[src/rtl/ctrl_pkg.sv]
// ctrl_pkg: shared definitions for the multicycle datapath controller.
//   - FSM state encoding
//   - instruction field codes (opcode, ext, ALU op, condition codes)
//   - PSR flag bit positions and result-mux selects
package ctrl_pkg;

    typedef enum logic [3:0] {
        S_FETCH,
        S_DECODE,
        S_EXEC_R,
        S_EXEC_I,
        S_SHIFT,
        S_LOAD,
        S_STORE,
        S_JUMP,
        S_BRANCH,
        S_JAL,
        S_PC_INC
    } state_t;

    // opcode field [15:12]
    localparam logic [3:0] OP_RTYPE = 4'b0000;
    localparam logic [3:0] OP_ADDI  = 4'b0101;
    localparam logic [3:0] OP_MOVI  = 4'b1101;
    localparam logic [3:0] OP_SHIFT = 4'b1000;
    localparam logic [3:0] OP_MEM   = 4'b0100;
    localparam logic [3:0] OP_BCOND = 4'b1100;

    // ext field [7:4] under OP_MEM
    localparam logic [3:0] EXT_LOAD  = 4'b0000;
    localparam logic [3:0] EXT_STOR  = 4'b0100;
    localparam logic [3:0] EXT_JAL   = 4'b1000;
    localparam logic [3:0] EXT_JCOND = 4'b1100;

    // ALU operation codes (ext field of R-type)
    localparam logic [3:0] ALU_ADD = 4'b0101;
    localparam logic [3:0] ALU_SUB = 4'b1001;
    localparam logic [3:0] ALU_CMP = 4'b1011;
    localparam logic [3:0] ALU_AND = 4'b0001;
    localparam logic [3:0] ALU_OR  = 4'b0010;
    localparam logic [3:0] ALU_XOR = 4'b0011;
    localparam logic [3:0] ALU_MOV = 4'b1101;

    // condition codes (Rdst/cond field [11:8])
    localparam logic [3:0] CC_EQ = 4'b0000;
    localparam logic [3:0] CC_NE = 4'b0001;
    localparam logic [3:0] CC_CS = 4'b0010;
    localparam logic [3:0] CC_CC = 4'b0011;
    localparam logic [3:0] CC_HI = 4'b0100;
    localparam logic [3:0] CC_LS = 4'b0101;
    localparam logic [3:0] CC_GT = 4'b0110;
    localparam logic [3:0] CC_LE = 4'b0111;
    localparam logic [3:0] CC_LO = 4'b1100;
    localparam logic [3:0] CC_UC = 4'b1110;

    // PSR flag bit positions
    localparam int PSR_C = 0;
    localparam int PSR_L = 2;
    localparam int PSR_F = 5;
    localparam int PSR_Z = 6;
    localparam int PSR_N = 7;

    // result mux selects
    localparam logic [1:0] CH_SHIFT = 2'b00;
    localparam logic [1:0] CH_ALU   = 2'b01;
    localparam logic [1:0] CH_IMM   = 2'b10;
    localparam logic [1:0] CH_LINK  = 2'b11;

    function automatic logic is_alu_op(input logic [3:0] ext);
        case (ext)
            ALU_ADD, ALU_SUB, ALU_CMP, ALU_AND,
            ALU_OR, ALU_XOR, ALU_MOV: is_alu_op = 1'b1;
            default:                  is_alu_op = 1'b0;
        endcase
    endfunction

endpackage

[src/rtl/cond_eval.sv]
// cond_eval: combinational branch/jump condition check.
//   cond   - 4-bit condition code from the instruction
//   PSROut - datapath flags (C, L, F, Z, N)
//   taken  - condition holds for the given flags
module cond_eval
    import ctrl_pkg::*;
(
    input  logic [3:0] cond,
    input  logic [7:0] PSROut,
    output logic       taken
);

    logic flag_c, flag_l, flag_z, flag_n;
    logic unused_psr;

    assign flag_c = PSROut[PSR_C];
    assign flag_l = PSROut[PSR_L];
    assign flag_z = PSROut[PSR_Z];
    assign flag_n = PSROut[PSR_N];

    // F and the reserved bits never take part in a condition
    assign unused_psr = ^{PSROut[PSR_F], PSROut[4:3], PSROut[1]};

    always_comb begin
        taken = 1'b0;
        case (cond)
            CC_EQ:   taken = flag_z;
            CC_NE:   taken = !flag_z;
            CC_CS:   taken = flag_c;
            CC_CC:   taken = !flag_c;
            CC_HI:   taken = flag_l;
            CC_LS:   taken = !flag_l;
            CC_LO:   taken = !flag_l && !flag_z;
            CC_GT:   taken = flag_n;
            CC_LE:   taken = !flag_n;
            CC_UC:   taken = 1'b1;
            default: taken = 1'b0;
        endcase
    end

endmodule

[src/rtl/datapath_ctrl_fsm.sv]
// datapath_ctrl_fsm: multicycle control unit for the 16-bit datapath.
//   Inputs : clk, reset (async, active high), memdata (fetched instruction /
//            load data), mem_rdy (memory handshake), PSROut (datapath flags)
//   Outputs: mem_req/memWrite to memory; PC, PSR, register-file, ALU, shifter
//            and result-mux strobes to the datapath; illegal_op pulse.
//
// state    | meaning
// ---------+-------------------------------------------------------------
// FETCH    | request instruction, latch into ir on mem_rdy
// DECODE   | dispatch on op/ext, sample condition flags
// EXEC_R   | register-register ALU op, write result (not for CMP)
// EXEC_I   | ADDI (sign-extended) or MOVI (zero-extended immediate)
// SHIFT    | shift by sign-extended immediate, write result
// LOAD     | request read until mem_rdy, then one write-back cycle
// STORE    | request write until mem_rdy, then one completion cycle
// JUMP     | conditional jump, PC_INC when not taken
// BRANCH   | conditional PC-relative branch, PC_INC when not taken
// JAL      | write link register and jump
// PC_INC   | PC <= PC + 1
module datapath_ctrl_fsm
    import ctrl_pkg::*;
#(
    parameter int WIDTH   = 16,
    parameter int REGBITS = 4
) (
    input  logic               clk,
    input  logic               reset,
    input  logic [WIDTH-1:0]   memdata,
    input  logic               mem_rdy,
    input  logic [7:0]         PSROut,
    output logic               mem_req,
    output logic               memWrite,
    output logic               PCEN,
    output logic               PSREN,
    output logic               nextInstruction,
    output logic               updateAddress,
    output logic               StoreReg,
    output logic               WriteData,
    output logic               regWrite,
    output logic               ZeroExtend,
    output logic               PCinstruction,
    output logic               SrcB,
    output logic               shiftType,
    output logic               resultEn,
    output logic               jumpEN,
    output logic               BranchEN,
    output logic               jalEN,
    output logic [REGBITS-1:0] ALUcond,
    output logic [1:0]         chooseResult,
    output logic [WIDTH-1:0]   shiftDir,
    output logic [7:0]         shiftAmt,
    output logic               illegal_op
);

    state_t            state_q, state_d;
    logic [WIDTH-1:0]  ir_q, ir_d;
    logic              taken_q, taken_d;
    // LOAD/STORE second phase: memory has answered
    logic              mem_done_q, mem_done_d;
    logic              cond_taken;

    logic [3:0] op, ext, imm;

    assign op  = ir_q[15:12];
    assign ext = ir_q[7:4];
    assign imm = ir_q[3:0];

    cond_eval u_cond_eval (
        .cond   (ir_q[11:8]),
        .PSROut (PSROut),
        .taken  (cond_taken)
    );

    always_ff @(posedge clk or posedge reset) begin
        if (reset) begin
            state_q    <= S_FETCH;
            ir_q       <= '0;
            taken_q    <= 1'b0;
            mem_done_q <= 1'b0;
        end else begin
            state_q    <= state_d;
            ir_q       <= ir_d;
            taken_q    <= taken_d;
            mem_done_q <= mem_done_d;
        end
    end

    always_comb begin
        state_d         = state_q;
        ir_d            = ir_q;
        taken_d         = taken_q;
        mem_done_d      = 1'b0;
        mem_req         = 1'b0;
        memWrite        = 1'b0;
        PCEN            = 1'b0;
        PSREN           = 1'b0;
        nextInstruction = 1'b0;
        updateAddress   = 1'b0;
        StoreReg        = 1'b0;
        WriteData       = 1'b0;
        regWrite        = 1'b0;
        ZeroExtend      = 1'b0;
        PCinstruction   = 1'b0;
        SrcB            = 1'b0;
        shiftType       = 1'b0;
        resultEn        = 1'b0;
        jumpEN          = 1'b0;
        BranchEN        = 1'b0;
        jalEN           = 1'b0;
        ALUcond         = '0;
        chooseResult    = CH_SHIFT;
        shiftDir        = '0;
        shiftAmt        = '0;
        illegal_op      = 1'b0;

        // Outputs are held low for the whole reset assertion so an aborted
        // instruction cannot leave a partial write behind.
        if (!reset) begin
            case (state_q)
                S_FETCH: begin
                    mem_req       = 1'b1;
                    updateAddress = 1'b1;
                    if (mem_rdy) begin
                        nextInstruction = 1'b1;
                        ir_d            = memdata;
                        state_d         = S_DECODE;
                    end
                end
                S_DECODE: begin
                    taken_d = cond_taken;
                    state_d = S_PC_INC;
                    case (op)
                        OP_RTYPE: if (is_alu_op(ext)) state_d = S_EXEC_R;
                        OP_ADDI,
                        OP_MOVI:  state_d = S_EXEC_I;
                        OP_SHIFT: state_d = S_SHIFT;
                        OP_BCOND: state_d = S_BRANCH;
                        OP_MEM: begin
                            case (ext)
                                EXT_LOAD:  state_d = S_LOAD;
                                EXT_STOR:  state_d = S_STORE;
                                EXT_JAL:   state_d = S_JAL;
                                EXT_JCOND: state_d = S_JUMP;
                                default:   state_d = S_PC_INC;
                            endcase
                        end
                        default:  state_d = S_PC_INC;
                    endcase
                    // only undecodable instructions fall straight to PC_INC
                    illegal_op = (state_d == S_PC_INC);
                end
                S_EXEC_R: begin
                    ALUcond      = REGBITS'(ext);
                    SrcB         = 1'b1;
                    chooseResult = CH_ALU;
                    resultEn     = 1'b1;
                    PSREN        = 1'b1;
                    WriteData    = 1'b1;
                    regWrite     = (ext != ALU_CMP);
                    state_d      = S_PC_INC;
                end
                S_EXEC_I: begin
                    resultEn  = 1'b1;
                    WriteData = 1'b1;
                    regWrite  = 1'b1;
                    if (op == OP_MOVI) begin
                        ALUcond      = REGBITS'(ext);
                        chooseResult = CH_IMM;
                        ZeroExtend   = 1'b1;
                    end else begin
                        ALUcond      = REGBITS'(ALU_ADD);
                        chooseResult = CH_ALU;
                        PSREN        = 1'b1;
                    end
                    state_d = S_PC_INC;
                end
                S_SHIFT: begin
                    shiftType    = ext[0];
                    shiftAmt     = {{4{imm[3]}}, imm};
                    // a negative amount means shift right
                    shiftDir     = {WIDTH{imm[3]}};
                    chooseResult = CH_SHIFT;
                    regWrite     = 1'b1;
                    WriteData    = 1'b1;
                    resultEn     = 1'b1;
                    state_d      = S_PC_INC;
                end
                S_LOAD: begin
                    StoreReg = 1'b1;
                    if (!mem_done_q) begin
                        mem_req    = 1'b1;
                        mem_done_d = mem_rdy;
                    end else begin
                        regWrite = 1'b1;
                        state_d  = S_PC_INC;
                    end
                end
                S_STORE: begin
                    if (!mem_done_q) begin
                        mem_req    = 1'b1;
                        memWrite   = 1'b1;
                        StoreReg   = 1'b1;
                        mem_done_d = mem_rdy;
                    end else begin
                        state_d = S_PC_INC;
                    end
                end
                S_JUMP: begin
                    if (taken_q) begin
                        PCEN    = 1'b1;
                        jumpEN  = 1'b1;
                        state_d = S_FETCH;
                    end else begin
                        state_d = S_PC_INC;
                    end
                end
                S_BRANCH: begin
                    if (taken_q) begin
                        PCEN     = 1'b1;
                        BranchEN = 1'b1;
                        resultEn = 1'b1;
                        state_d  = S_FETCH;
                    end else begin
                        state_d = S_PC_INC;
                    end
                end
                S_JAL: begin
                    jalEN        = 1'b1;
                    chooseResult = CH_LINK;
                    regWrite     = 1'b1;
                    PCEN         = 1'b1;
                    resultEn     = 1'b1;
                    state_d      = S_FETCH;
                end
                S_PC_INC: begin
                    PCEN          = 1'b1;
                    PCinstruction = 1'b1;
                    resultEn      = 1'b1;
                    state_d       = S_FETCH;
                end
                default: state_d = S_FETCH;
            endcase
        end
    end

endmodule

[config.mk]
export PLATFORM = asap7
export DESIGN_NAME = datapath_ctrl_fsm
export DESIGN_NICKNAME = d
export VERILOG_FILES = /design/src/rtl/ctrl_pkg.sv /design/src/rtl/cond_eval.sv /design/src/rtl/datapath_ctrl_fsm.sv
export SDC_FILE = /design/constraint.sdc
export NUM_CORES = 1
export LEC_CHECK = 0
export BUFFER_PORTS_ARGS = -buffer_cell BUFx4_ASAP7_75t_R
export CORE_MARGIN = 0.5
export CORE_UTILIZATION = 51
export CORNER = BC
export DETAILED_ROUTE_END_ITERATION = 7
export GPL_TIMING_DRIVEN = 0
export PLACE_DENSITY = 0.82
export SLEW_MARGIN = 20
export SYNTH_ARGS = -nofsm -noshare
export SYNTH_HDL_FRONTEND = slang
export SYNTH_HIERARCHICAL = 1
export SYNTH_MINIMUM_KEEP_SIZE = 0
export SYNTH_SLANG_ARGS = --single-unit
export TNS_END_PERCENT = 20
[constraint.sdc]
# times in ps, capacitances in fF
create_clock -name clk -period 200 [get_ports clk]
set_input_delay 10 -clock clk [delete_from_list [all_inputs] [get_ports clk]]
set_output_delay 10 -clock clk [all_outputs]
set_load 10 [all_outputs]
==> results of run 1 <==
metal layers:
metal | global-route usage, % | vias to the layer above
M5 | 3.309 | 0
M6 | 0 | 0
M4 | 2.587 | 48
M3 | 27.32 | 200
M7 | 0 | -
M1 | - | 972
M2 | 25.50 | 1325
layout make-up:
type,instances,share of cell area (%)
multi-input cells,137,33.46
plain buffers,31,7.522
tie cells,22,2.246
clock inverters,1,0.1702
repair buffers,112,29.92
inverters,27,3.165
well taps,52,3.540
flip-flops and latches,22,19.47
clock buffers,3,0.5106
sequential cells by signal, indices dropped and copies added (netlist names):
name	count
taken_q	1
state_q	4
mem_done_q	1
ir_q	16
worst reg2reg max path, stage delays in order (launching register included):
cell         delay, ps
DFFASRHQNx1         52
BUFx3               21
BUFx6f              13
XOR2x1              16
AND4x1              18
OR3x2               35
OR3x1               26
OAI21x1              6
cell usage in the layout (no fill, tap or decap), types with 3 or more instances in the layout:
master	Yosys	routed
BUFx6f	2	49
BUFx3	2	34
BUFx4	0	29
BUFx2	25	28
OA21x2	23	23
DFFASRHQNx1	22	22
TIEHIx1	1	22
INVx1	26	20
AO21x1	18	18
NAND2x1	13	12
AND3x1	9	9
NOR2x2	0	8
AND4x1	8	7
OR3x1	7	6
OA211x2	6	6
NOR2x1	11	6
OR2x2	5	5
AND2x2	7	5
INVx2	1	4
OR4x1	5	4
AOI22x1	4	4
AND2x4	1	3
AND4x2	2	3
INVx3	0	3
OR3x2	2	3
AOI21x1	3	3
OAI21x1	3	3
BUFx12f	0	3
BUFx4f	2	3
through the flow:
| stage | area [sq um] | util (%) | cells | TNS, ps | setup slack (ps) |
|---|---|---|---|---|---|
| 6_report | 42.84 | 86.92 | 407 | -677.7 | -22.42 |
| 4_1_cts | 41.42 | 84.05 | 400 | -564.7 | -18.74 |
| 3_3_place_gp | 35.50 | 72.04 | 358 | -288.1 | -14.37 |
| 5_1_grt | 42.84 | 86.92 | 407 | -906.4 | -29.38 |
| 3_5_place_dp | 35.50 | 72.04 | 358 | -303.8 | -15.36 |
| 2_1_floorplan | 26.84 | - | 236 | -69.59 | -3.494 |
report_power, final:
group	total (W)	internal, W	switching, W	leakage [nW]
clock	0.0000789	0.0000234	0.0000555	0.179
combinational	0.00109	0.000532	0.000559	29.0
sequential	0.000360	0.000282	0.0000775	2.62
total	0.00153	0.000837	0.000692	31.8
final timing paths:
| check | depth (start not counted) | slack [ps] | end |
|---|---|---|---|
| setup / recovery | 6 | -22 | PCEN |
| hold / removal | 3 | 0.8 | ir_q[8] |
| setup reg to reg | 7 | 2 | state_q[2] |
| hold reg to reg | 2 | 55 | ir_q[1] |
| max in group asynchronous | 4 | 148 | state_q[2] |
| min in group asynchronous | 3 | 5 | ir_q[7] |
cell families (layout without fill, tap and decap cells):
| family | Yosys count | in the layout | share of synthesized area [%] |
|---|---|---|---|
| buffers and inverters | 58 | 174 | 14.59 |
| other | 1 | 22 | 0.1716 |
| AOI/OAI and AO/OA | 60 | 60 | 25.00 |
| and+or+nand+nor | 73 | 76 | 26.83 |
| xor gates and xnor gates | 1 | 1 | 0.6865 |
| DFF | 22 | 22 | 32.72 |
timing repair:
item / CTS / global route
resized for setup: 106 / 19
setup buffers: 17 / 1
setup endpoints to repair: 48 / 51
hold endpoints to repair: 29 / 6
pin swaps: 12 / 7
hold buffers: 18 / 6
gates cloned: 3 / 0
==> out/metrics.yaml, run 1 <==
final_layout:
  drive_gt1_share_pct: 60.00
  nets: 383
  regArea_sq_um: 8.340
  multi_input_area_sq_um: 14.33
  fillCellCount: 209
  diodes: 0
  syn_to_final_growth_pct: 68.08
floorplanning:
  num_rows: 26
  start_util_pct: 51.72
  io_pins: 75
  die_h_microns: 8.069
  die_width_microns: 8.069
  core-area_sq_um: 49.28
  die-area_sq_um: 65.11
logic_synthesis:
  synth_cells: 215
  synth.most_common_cell: "INVx1"
  ys_seq_area_share_pct: 32.72
  yosys_register_bits: 22
  synth.avg_cell_area_sq_um: 0.1185
  yosysWarnings: 33
  synth_top_area_share_pct: 32.72
  synth_ff_type: "DFFASRHQNx1"
  synth_cell_types: 30
  ys_top_cells_by_count: "INVx1, BUFx2, OA21x2"
  yosysTopAreaCell: "DFFASRHQNx1"
  synthArstFlopShare_pct: 100.0
  synthTopCellsByArea: "DFFASRHQNx1, OA21x2, BUFx2"
  syn_area_sq_um: 25.49
drt:
  drtIter0Drc: 26
  ant_nets: 0
  route.m4.wl_microns: 62
  vias_per_cell: 6.253
  drtPass1Iterations: 2
  wl_per_cell_microns: 1.619
  dr_total_vias: 2545
  drt-m2-wl_microns: 221
  wirelength_microns: 659
  drcViolationCount: 0
  wl_m3_microns: 352
  highest_layer: "M5"
clock_tree:
  cts_tree: "built"
  cts_buffer_depth: 2
  clock_latency_ps: 37
  clk_pin_slew_worst_paths_ps: 32
  clockRootBuffer: "BUFx2"
  htree_levels: 1
  cts_buffers: 3
  cts.sinks: 22
run:
  cap_violations: 0
timing:
  worstMarginPinSlew_ps: 72.21
  maxClockFrequency_mhz: 4496
  finalSetupViolations: 42
  drv_slew: 0
  slew_headroom_pct: 77.44
  fin_crit_sh_pct: 111.2
  period_needed_ps: 222.4
  skew_ps: 4.685
  whs_ps: 0.8008
  hold_viol_final: 0
  rsz0062_at_grt: "true"
  fin_ws_ps: -22.42
power:
  powerDensity_mw_per_mm2: 35700
  p_total_w: 0.001529
  p_leak_nw: 31.77
  peakVddDrop_v: 0.007525
worst_hold_path:
  min-delay-start: "memdata[8]"
  hp-class: "in -> reg"
place:
  portBuffers: 70
  dp_hpwl_microns: 417.6
  gp_congestion: 0.5141
setup_path:
  crit_fanout: 5
  required_ps: 190
  path_cells: "INVx1 -> AND3x1 -> INVx1 -> OR4x1 -> NAND2x1 -> BUFx4"
  end_kind: "output port"
  crit_top_cell: "INVx1"
  crit_slowest_cell: "DFFASRHQNx1"
  worst-path-buf-inv: 3
  cp.arrival_ps: 212
  worstSetupPathType: "reg -> out"
  start_kind: "flop"
  critPathMaxStageDelay_ps: 50
  cp_top_family: "simple AND/OR/NAND/NOR gates"
  cp-startpoint: "state_q[2]"
  r2r_start: "state_q[0]"
global_routing:
  grt_max_degree: 19
  grt_pass1_wl_mm: 1.039
  grt_overflow: 0
  grt_pass1_vias: 2436
  grt_usage_pct: 12.21
status:
  status: "complete, but fails checks"
  violations: "negative setup slack"
Note: power is estimated with default switching activity, not from simulation.
==> run 2: changes to the inputs <==
CORE_UTILIZATION = 55   (was 51)
PLACE_DENSITY = 0.88   (was 0.82)
clock period = 290 ps   (was 200 ps; I/O delays follow)
==> out/metrics.yaml, run 2 (synthesis results as in run 1) <==
setup_path:
  end_kind: "output port"
  worstSetupPathType: "reg -> out"
  required_ps: 276  # +86 ps
  rrSetupSlack_ps: 97  # +96 ps
  cp.arrival_ps: 254  # +42 ps
  crit_fanout: 21  # +16
  start_kind: "flop"
clock_tree:
  cts_buffer_depth: 2  # unchanged
  cts_tree: "built"
  clock_latency_ps: 36  # -2 ps
  cts_setup_buffers: 0  # -17
  clockRootBuffer: "BUFx2"
  htree_levels: 1  # unchanged
  clk_pin_slew_worst_paths_ps: 29  # -4 ps
  cts.sinks: 22  # unchanged
  cts_buffers: 3  # unchanged
drt:
  dr_total_vias: 2352  # -7.6%
  drtIter0Drc: 28  # +7.7%
  wl_per_cell_microns: 1.452  # -10%
  wirelength_microns: 546  # -17%
  ant_nets: 0  # unchanged
  drcViolationCount: 0  # unchanged
  drtPass1Iterations: 3  # +1
  vias_per_cell: 6.255  # about the same
final_layout:
  final_cell_mix: "BUFx4, BUFx2, INVx1"
  syn_to_final_growth_pct: 43.71
  multi_input_area_sq_um: 13.44  # -6.2%
  fillCellCount: 242  # +16%
  drive_gt1_share_pct: 52.15  # -7.9 points
  finalInstanceArea_sq_um: 36.63  # -14%
  nets: 354  # -7.6%
  largest_register_ff_count: 16  # unchanged
  final_cells: 376  # -7.6%
  diodes: 0  # unchanged
  regArea_sq_um: 8.340  # unchanged
  finish.utilization_pct: 80.38  # -6.5 points
  final_common_cell: "BUFx4"
  top_regs: "ir_q x16, state_q x4"
  top_register: "ir_q"
power:
  p_total_w: 0.0009252  # -39%
  p_leak_nw: 22.37  # -30%
  peakVddDrop_v: 0.004573  # -39%
  powerDensity_mw_per_mm2: 25260  # -29%
global_routing:
  grt_usage_pct: 11.36  # -0.85 points
  grt_max_degree: 31  # +12
  grt_pass1_vias: 2094  # -14%
  grt_overflow: 0  # unchanged
  grt_pass1_wl_microns: 893  # -14%
timing:
  skew_ps: 3.586  # -1.099 ps
  finalSetupViolations: 0  # -100%
  drv_slew: 0  # unchanged
  maxClockFrequency_mhz: 3722
  rsz0062_at_grt: "false"
  fin_crit_sh_pct: 92.65
  period_needed_ps: 268.7
  finalSetupTns_ps: 0  # +677.7 ps
  worstMarginPinSlew_ps: 92.31  # +20.10 ps
  slew_headroom_pct: 71.15  # -6.3 points
  hold_viol_final: 0  # unchanged
place:
  portBuffers: 70  # unchanged
  gp_congestion: 0.5233  # +1.8%
  dp_cells: 356  # -0.56%
  place_area_sq_um: 35.01  # -1.4%
  dp_hpwl_microns: 420  # +0.57%
floorplanning:
  die_width_microns: 7.807  # -3.2%
  num_rows: 25  # -3.8%
  core-area_sq_um: 45.56  # -7.5%
  io_pins: 75  # unchanged
  die_h_microns: 7.807  # -3.2%
  start_util_pct: 55.94  # +4.2 points
  die-area_sq_um: 60.95  # -6.4%
worst_hold_path:
  hp-class: "in -> async"
run:
  cap_violations: 0  # unchanged
status:
  status: "complete, no violations"
-- run 2: cell count changes in the layout (fill, tap and decap cells not counted), sizes merged --
| cell | before | now |
|---|---|---|
| NOR2 | 14 | 11 |
| BUF | 146 | 121 |
| INV | 28 | 27 |
-- run 2: final timing paths --
kind,from,to,cells after the start
max reg2reg,state_q[1],ir_q[1],7
min,reset,taken_q,2
min reg2reg,ir_q[0],ir_q[0],2
max,state_q[0],shiftDir[4],6
min in group clk,reset,taken_q,3
max in group asynchronous,reset,ir_q[1],2
-- run 2: layer usage --
metal	GRT usage, %	wire length (microns)
M2	24.01	172
M5	3.238	25
M7	0	0
M6	0	0
M4	3.230	55
M3	24.52	294
-- run 2: repair_timing --
item | CTS | global route
endpoints found under the hold margin | 16 | 0
hold buffers | 16 | 0
gates resized for setup | 0 | 1
endpoints found under the setup margin | 0 | 20
-- run 2: where the power goes --
group          internal (W)  switching [W]  leakage (nW)  total (W)
logic              0.000279       0.000337          19.5   0.000616
clock network     0.0000297      0.0000358         0.283  0.0000655
registers          0.000195      0.0000492          2.62   0.000244
total              0.000503       0.000422          22.4   0.000925
-- run 2: area by class of cell --
type	instances	share of cell area, %
plain buffers	31	6.887
clock buffers	4	1.075
inverters	27	3.264
multi-input cells	134	36.70
flip-flops and latches	22	22.77
well taps	50	3.981
tie cells	22	2.627
repair buffers	86	22.69
-- run 2: critical path, cell delays in order (launching register included) --
cell and delay [ps]:
DFFASRHQNx1 61, INVx1 24, OR5x1 36, BUFx3 21
NOR2x2 26, BUFx2 21, BUFx4 24
-- run 2: through the flow --
| step | hold WS (ps) | setup WS [ps] |
|---|---|---|
| after floorplan | 17.89 | 45.26 |
| after global placement | 36.23 | 48.58 |
| after detailed placement | 36.30 | 45.82 |
| after CTS | 3.532 | 2.695 |
| after global routing | 3.139 | 14.90 |
| final | 0.7548 | 21.31 |
==> run 3: changes to the inputs <==
--- a/config.mk
+++ b/config.mk
@@ -6,11 +6,12 @@
 export NUM_CORES = 1
 export LEC_CHECK = 0
+export ABC_AREA = 1
 export BUFFER_PORTS_ARGS = -buffer_cell BUFx4_ASAP7_75t_R
 export CORE_MARGIN = 0.5
-export CORE_UTILIZATION = 55
+export CORE_UTILIZATION = 56
 export CORNER = BC
 export DETAILED_ROUTE_END_ITERATION = 7
 export GPL_TIMING_DRIVEN = 0
-export PLACE_DENSITY = 0.88
+export PLACE_DENSITY = 0.87
 export SLEW_MARGIN = 20
 export SYNTH_ARGS = -nofsm -noshare
==> constraint.sdc (replaced) <==
# times in ps, capacitances in fF
create_clock -name clk -period 290 [get_ports clk]
set_input_delay 43.5 -clock clk [delete_from_list [all_inputs] [get_ports clk]]
set_output_delay 43.5 -clock clk [all_outputs]
set_load 10 [all_outputs]
==> out/metrics.yaml, run 3 <==
logic_synthesis:
  synth_ff_type: "DFFASRHQNx1"
  yosysTopAreaCell: "DFFASRHQNx1"
  syn_area_sq_um: 28.39  # +11%
  ys_seq_area_share_pct: 29.38  # -3.3 points
  synthTopCellsByArea: "DFFASRHQNx1, NOR2x1, NAND2x1"
  synth_cell_types: 27  # -10%
  synth_top_area_share_pct: 29.38  # -3.3 points
  ys_top_cells_by_count: "INVx1, NOR2x1, NAND2x1"
  synth.most_common_cell: "INVx1"
  synth_cells: 251  # +17%
  synthArstFlopShare_pct: 100.0  # unchanged
  yosys_register_bits: 22  # unchanged
  yosysWarnings: 33  # unchanged
  synth.avg_cell_area_sq_um: 0.1131  # -4.6%
setup_path:
  worstSetupPathType: "reg -> out"
  start_kind: "flop"
  path_cells: "BUFx6f -> NAND2x2 -> INVx1 -> NAND2x1 -> INVx1 -> AND3x4 -> BUFx2 -> BUFx4"
  critPathMaxStageDelay_ps: 46  # -15 ps
  reg2reg_depth: 8  # +1
  crit_slowest_cell: "DFFASRHQNx1"
  cp.arrival_ps: 237  # -17 ps
  crit_top_cell: "INVx1"
  required_ps: 247  # -29 ps
  end_kind: "output port"
  crit_fanout: 11  # -48%
global_routing:
  grt_max_degree: 32  # +3.2%
  grt_overflow: 0  # unchanged
  grt_usage_pct: 9.203  # -2.2 points
  grt_pass1_vias: 2078  # -0.76%
  grt_pass1_wl_microns: 809  # -9.4%
timing:
  finalSetupViolations: 0  # unchanged
  period_needed_ps: 281.0  # +12.27 ps
  maxClockFrequency_mhz: 3559  # -4.4%
  drv_slew: 0  # unchanged
  slew_headroom_pct: 65.83  # -5.3 points
  hold_viol_final: 0  # unchanged
  fin_crit_sh_pct: 96.88  # +4.2 points
  skew_ps: 3.233  # -0.3536 ps
  finalSetupTns_ps: 0  # unchanged
  worstMarginPinSlew_ps: 109.3  # +17.03 ps
  rsz0062_at_grt: "false"
final_layout:
  nets: 376  # +6.2%
  syn_to_final_growth_pct: 35.80
  top_regs: "ir_q x16, state_q x4"
  final_common_cell: "BUFx4"
  final_cell_mix: "BUFx4, INVx1, NOR2x1"
  diodes: 0  # unchanged
  drive_gt1_share_pct: 42.82  # -9.3 points
  largest_register_ff_count: 16  # unchanged
  fillCellCount: 256  # +5.8%
  top_register: "ir_q"
power:
  powerDensity_mw_per_mm2: 24330  # -3.7%
  swShare_pct: 51.08  # +5.5 points
  p_total_w: 0.0009381  # +1.4%
  clkPwrFrac_pct: 5.5  # -1.6 points
  p_leak_nw: 23.56  # +5.3%
  power.share.sequential_pct: 25.2  # -1.1 points
  comb_power_share_pct: 69.3  # +2.7 points
  p_switching_w: 0.0004792  # +14%
  peakVddDrop_v: 0.004987  # +9.0%
  internal_power_w: 0.0004589  # -8.8%
drt:
  dr_total_vias: 2203  # -6.3%
  vias_per_cell: 5.508  # -12%
  wl_m3_microns: 228  # -22%
  drt-m2-wl_microns: 181  # +5.2%
  wl_per_cell_microns: 1.188  # -18%
  drcViolationCount: 0  # unchanged
  route.m4.wl_microns: 46  # -16%
  drtPass1Iterations: 2  # -1
  ant_nets: 0  # unchanged
  wirelength_microns: 475  # -13%
  drtIter0Drc: 34  # +21%
floorplanning:
  die-area_sq_um: 65.92  # +8.2%
  io_pins: 75  # unchanged
  core-area_sq_um: 49.66  # +9.0%
  start_util_pct: 57.16  # +1.2 points
  num_rows: 26  # +4.0%
  die_h_microns: 8.119  # +4.0%
  die_width_microns: 8.119  # +4.0%
clock_tree:
  cts_buffer_depth: 2  # unchanged
  clock_latency_ps: 36  # about the same
  cts.sinks: 22  # unchanged
  clk_pin_slew_worst_paths_ps: 28  # about the same
  cts_buffers: 3  # unchanged
  cts_tree: "built"
  clockRootBuffer: "BUFx2"
  cts-hold-fix-buffers: 0  # -16
  htree_levels: 1  # unchanged
worst_hold_path:
  hold_depth: 2
  hp-class: "in -> reg"
status:
  status: "complete, no violations"
place:
  gp_congestion: 0.5065  # -3.2%
  portBuffers: 69  # -1.4%
  dp_hpwl_microns: 403.9  # -3.8%
run:
  cap_violations: 0  # unchanged
## run 3: cell types whose count changed after synthesis, sizes merged, moves of 5 or more
cell   delta
OAI21     +9
NOR2     +29
OA211     -5
OR3       -9
NAND2    +27
INV      +16
AOI21     +5
OA21     -17
AND4      -8
## run 3: layout make-up
cell class	instances	area, sq um	area share, %
Tie cell	22	0.9623	2.496
Inverter	43	2.027	5.257
Timing Repair Buffer	71	7.217	18.72
Clock buffer	3	0.2187	0.5673
Multi-Input combinational cell	158	15.69	40.70
Sequential cell	22	8.340	21.63
Buffer	28	2.508	6.505
Tap cell	52	1.516	3.933
Clock inverter	1	0.07290	0.1891
## run 3: routing by layer
metal | vias to the layer above | track usage (%) | share of wire [%]
M7 | - | 0 | 0
M6 | 0 | 0 | 0
M5 | 0 | 3.018 | 3.6
M4 | 24 | 1.566 | 9.7
M3 | 123 | 19.40 | 48
M2 | 1130 | 20.50 | 38
M1 | 926 | - | -
## run 3: power by group through the flow
stage | registers (W) | clock network (W) | logic (W)
after floorplan | 0.000239 | 0 | 0.000555
after global placement | 0.000243 | 0 | 0.000633
after detailed placement | 0.000243 | 0 | 0.000638
after CTS | 0.000237 | 0.0000534 | 0.000647
after global routing | 0.000241 | 0.0000557 | 0.000677
final | 0.000236 | 0.0000520 | 0.000650
## run 3: logic make-up after synthesis
logic type / Yosys count / share of synthesized area [%]
other cells: 1 / 0.1541
simple gates: 106 / 35.18
buf+inv: 71 / 15.97
compound gates: 51 / 19.31
flops: 22 / 29.38
## run 3: critical path: cells and delay by family (launching register included)
| family | cells | cell delay [ps] |
|---|---|---|
| DFF | 1 | 46 |
| buffers and inverters | 5 | 90 |
| and+or+nand+nor | 3 | 60 |
## run 3: what timing repair did
item                       in CTS  in global routing
pin swaps                       0                  2
resized for setup               2                  0
setup buffers                   1                  1
setup endpoints to repair      21                 20
gates cloned                    0                  1
## run 3: final timing paths
path | start | end | slack (ps)
max reg2reg | state_q[0] | ir_q[11] | 102
max in group asynchronous | reset | ir_q[7] | 211
max | state_q[0] | shiftDir[14] | 9
min | mem_rdy | mem_done_q | 22
min in group asynchronous | reset | state_q[2] | 46
min reg2reg | ir_q[2] | ir_q[2] | 54
## run 3: metrics by stage
stage	utilization (%)	hold slack, ps	instances	setup slack, ps	area [sq um]
after global routing	77.63	19.95	400	0.2306	38.55
after global placement	76.25	53.33	393	11.79	37.86
after floorplan	-	43.37	272	11.28	29.31
after CTS	77.25	21.23	398	5.731	38.36
final	77.63	21.85	400	9.035	38.55
after detailed placement	76.25	53.24	393	10.00	37.86
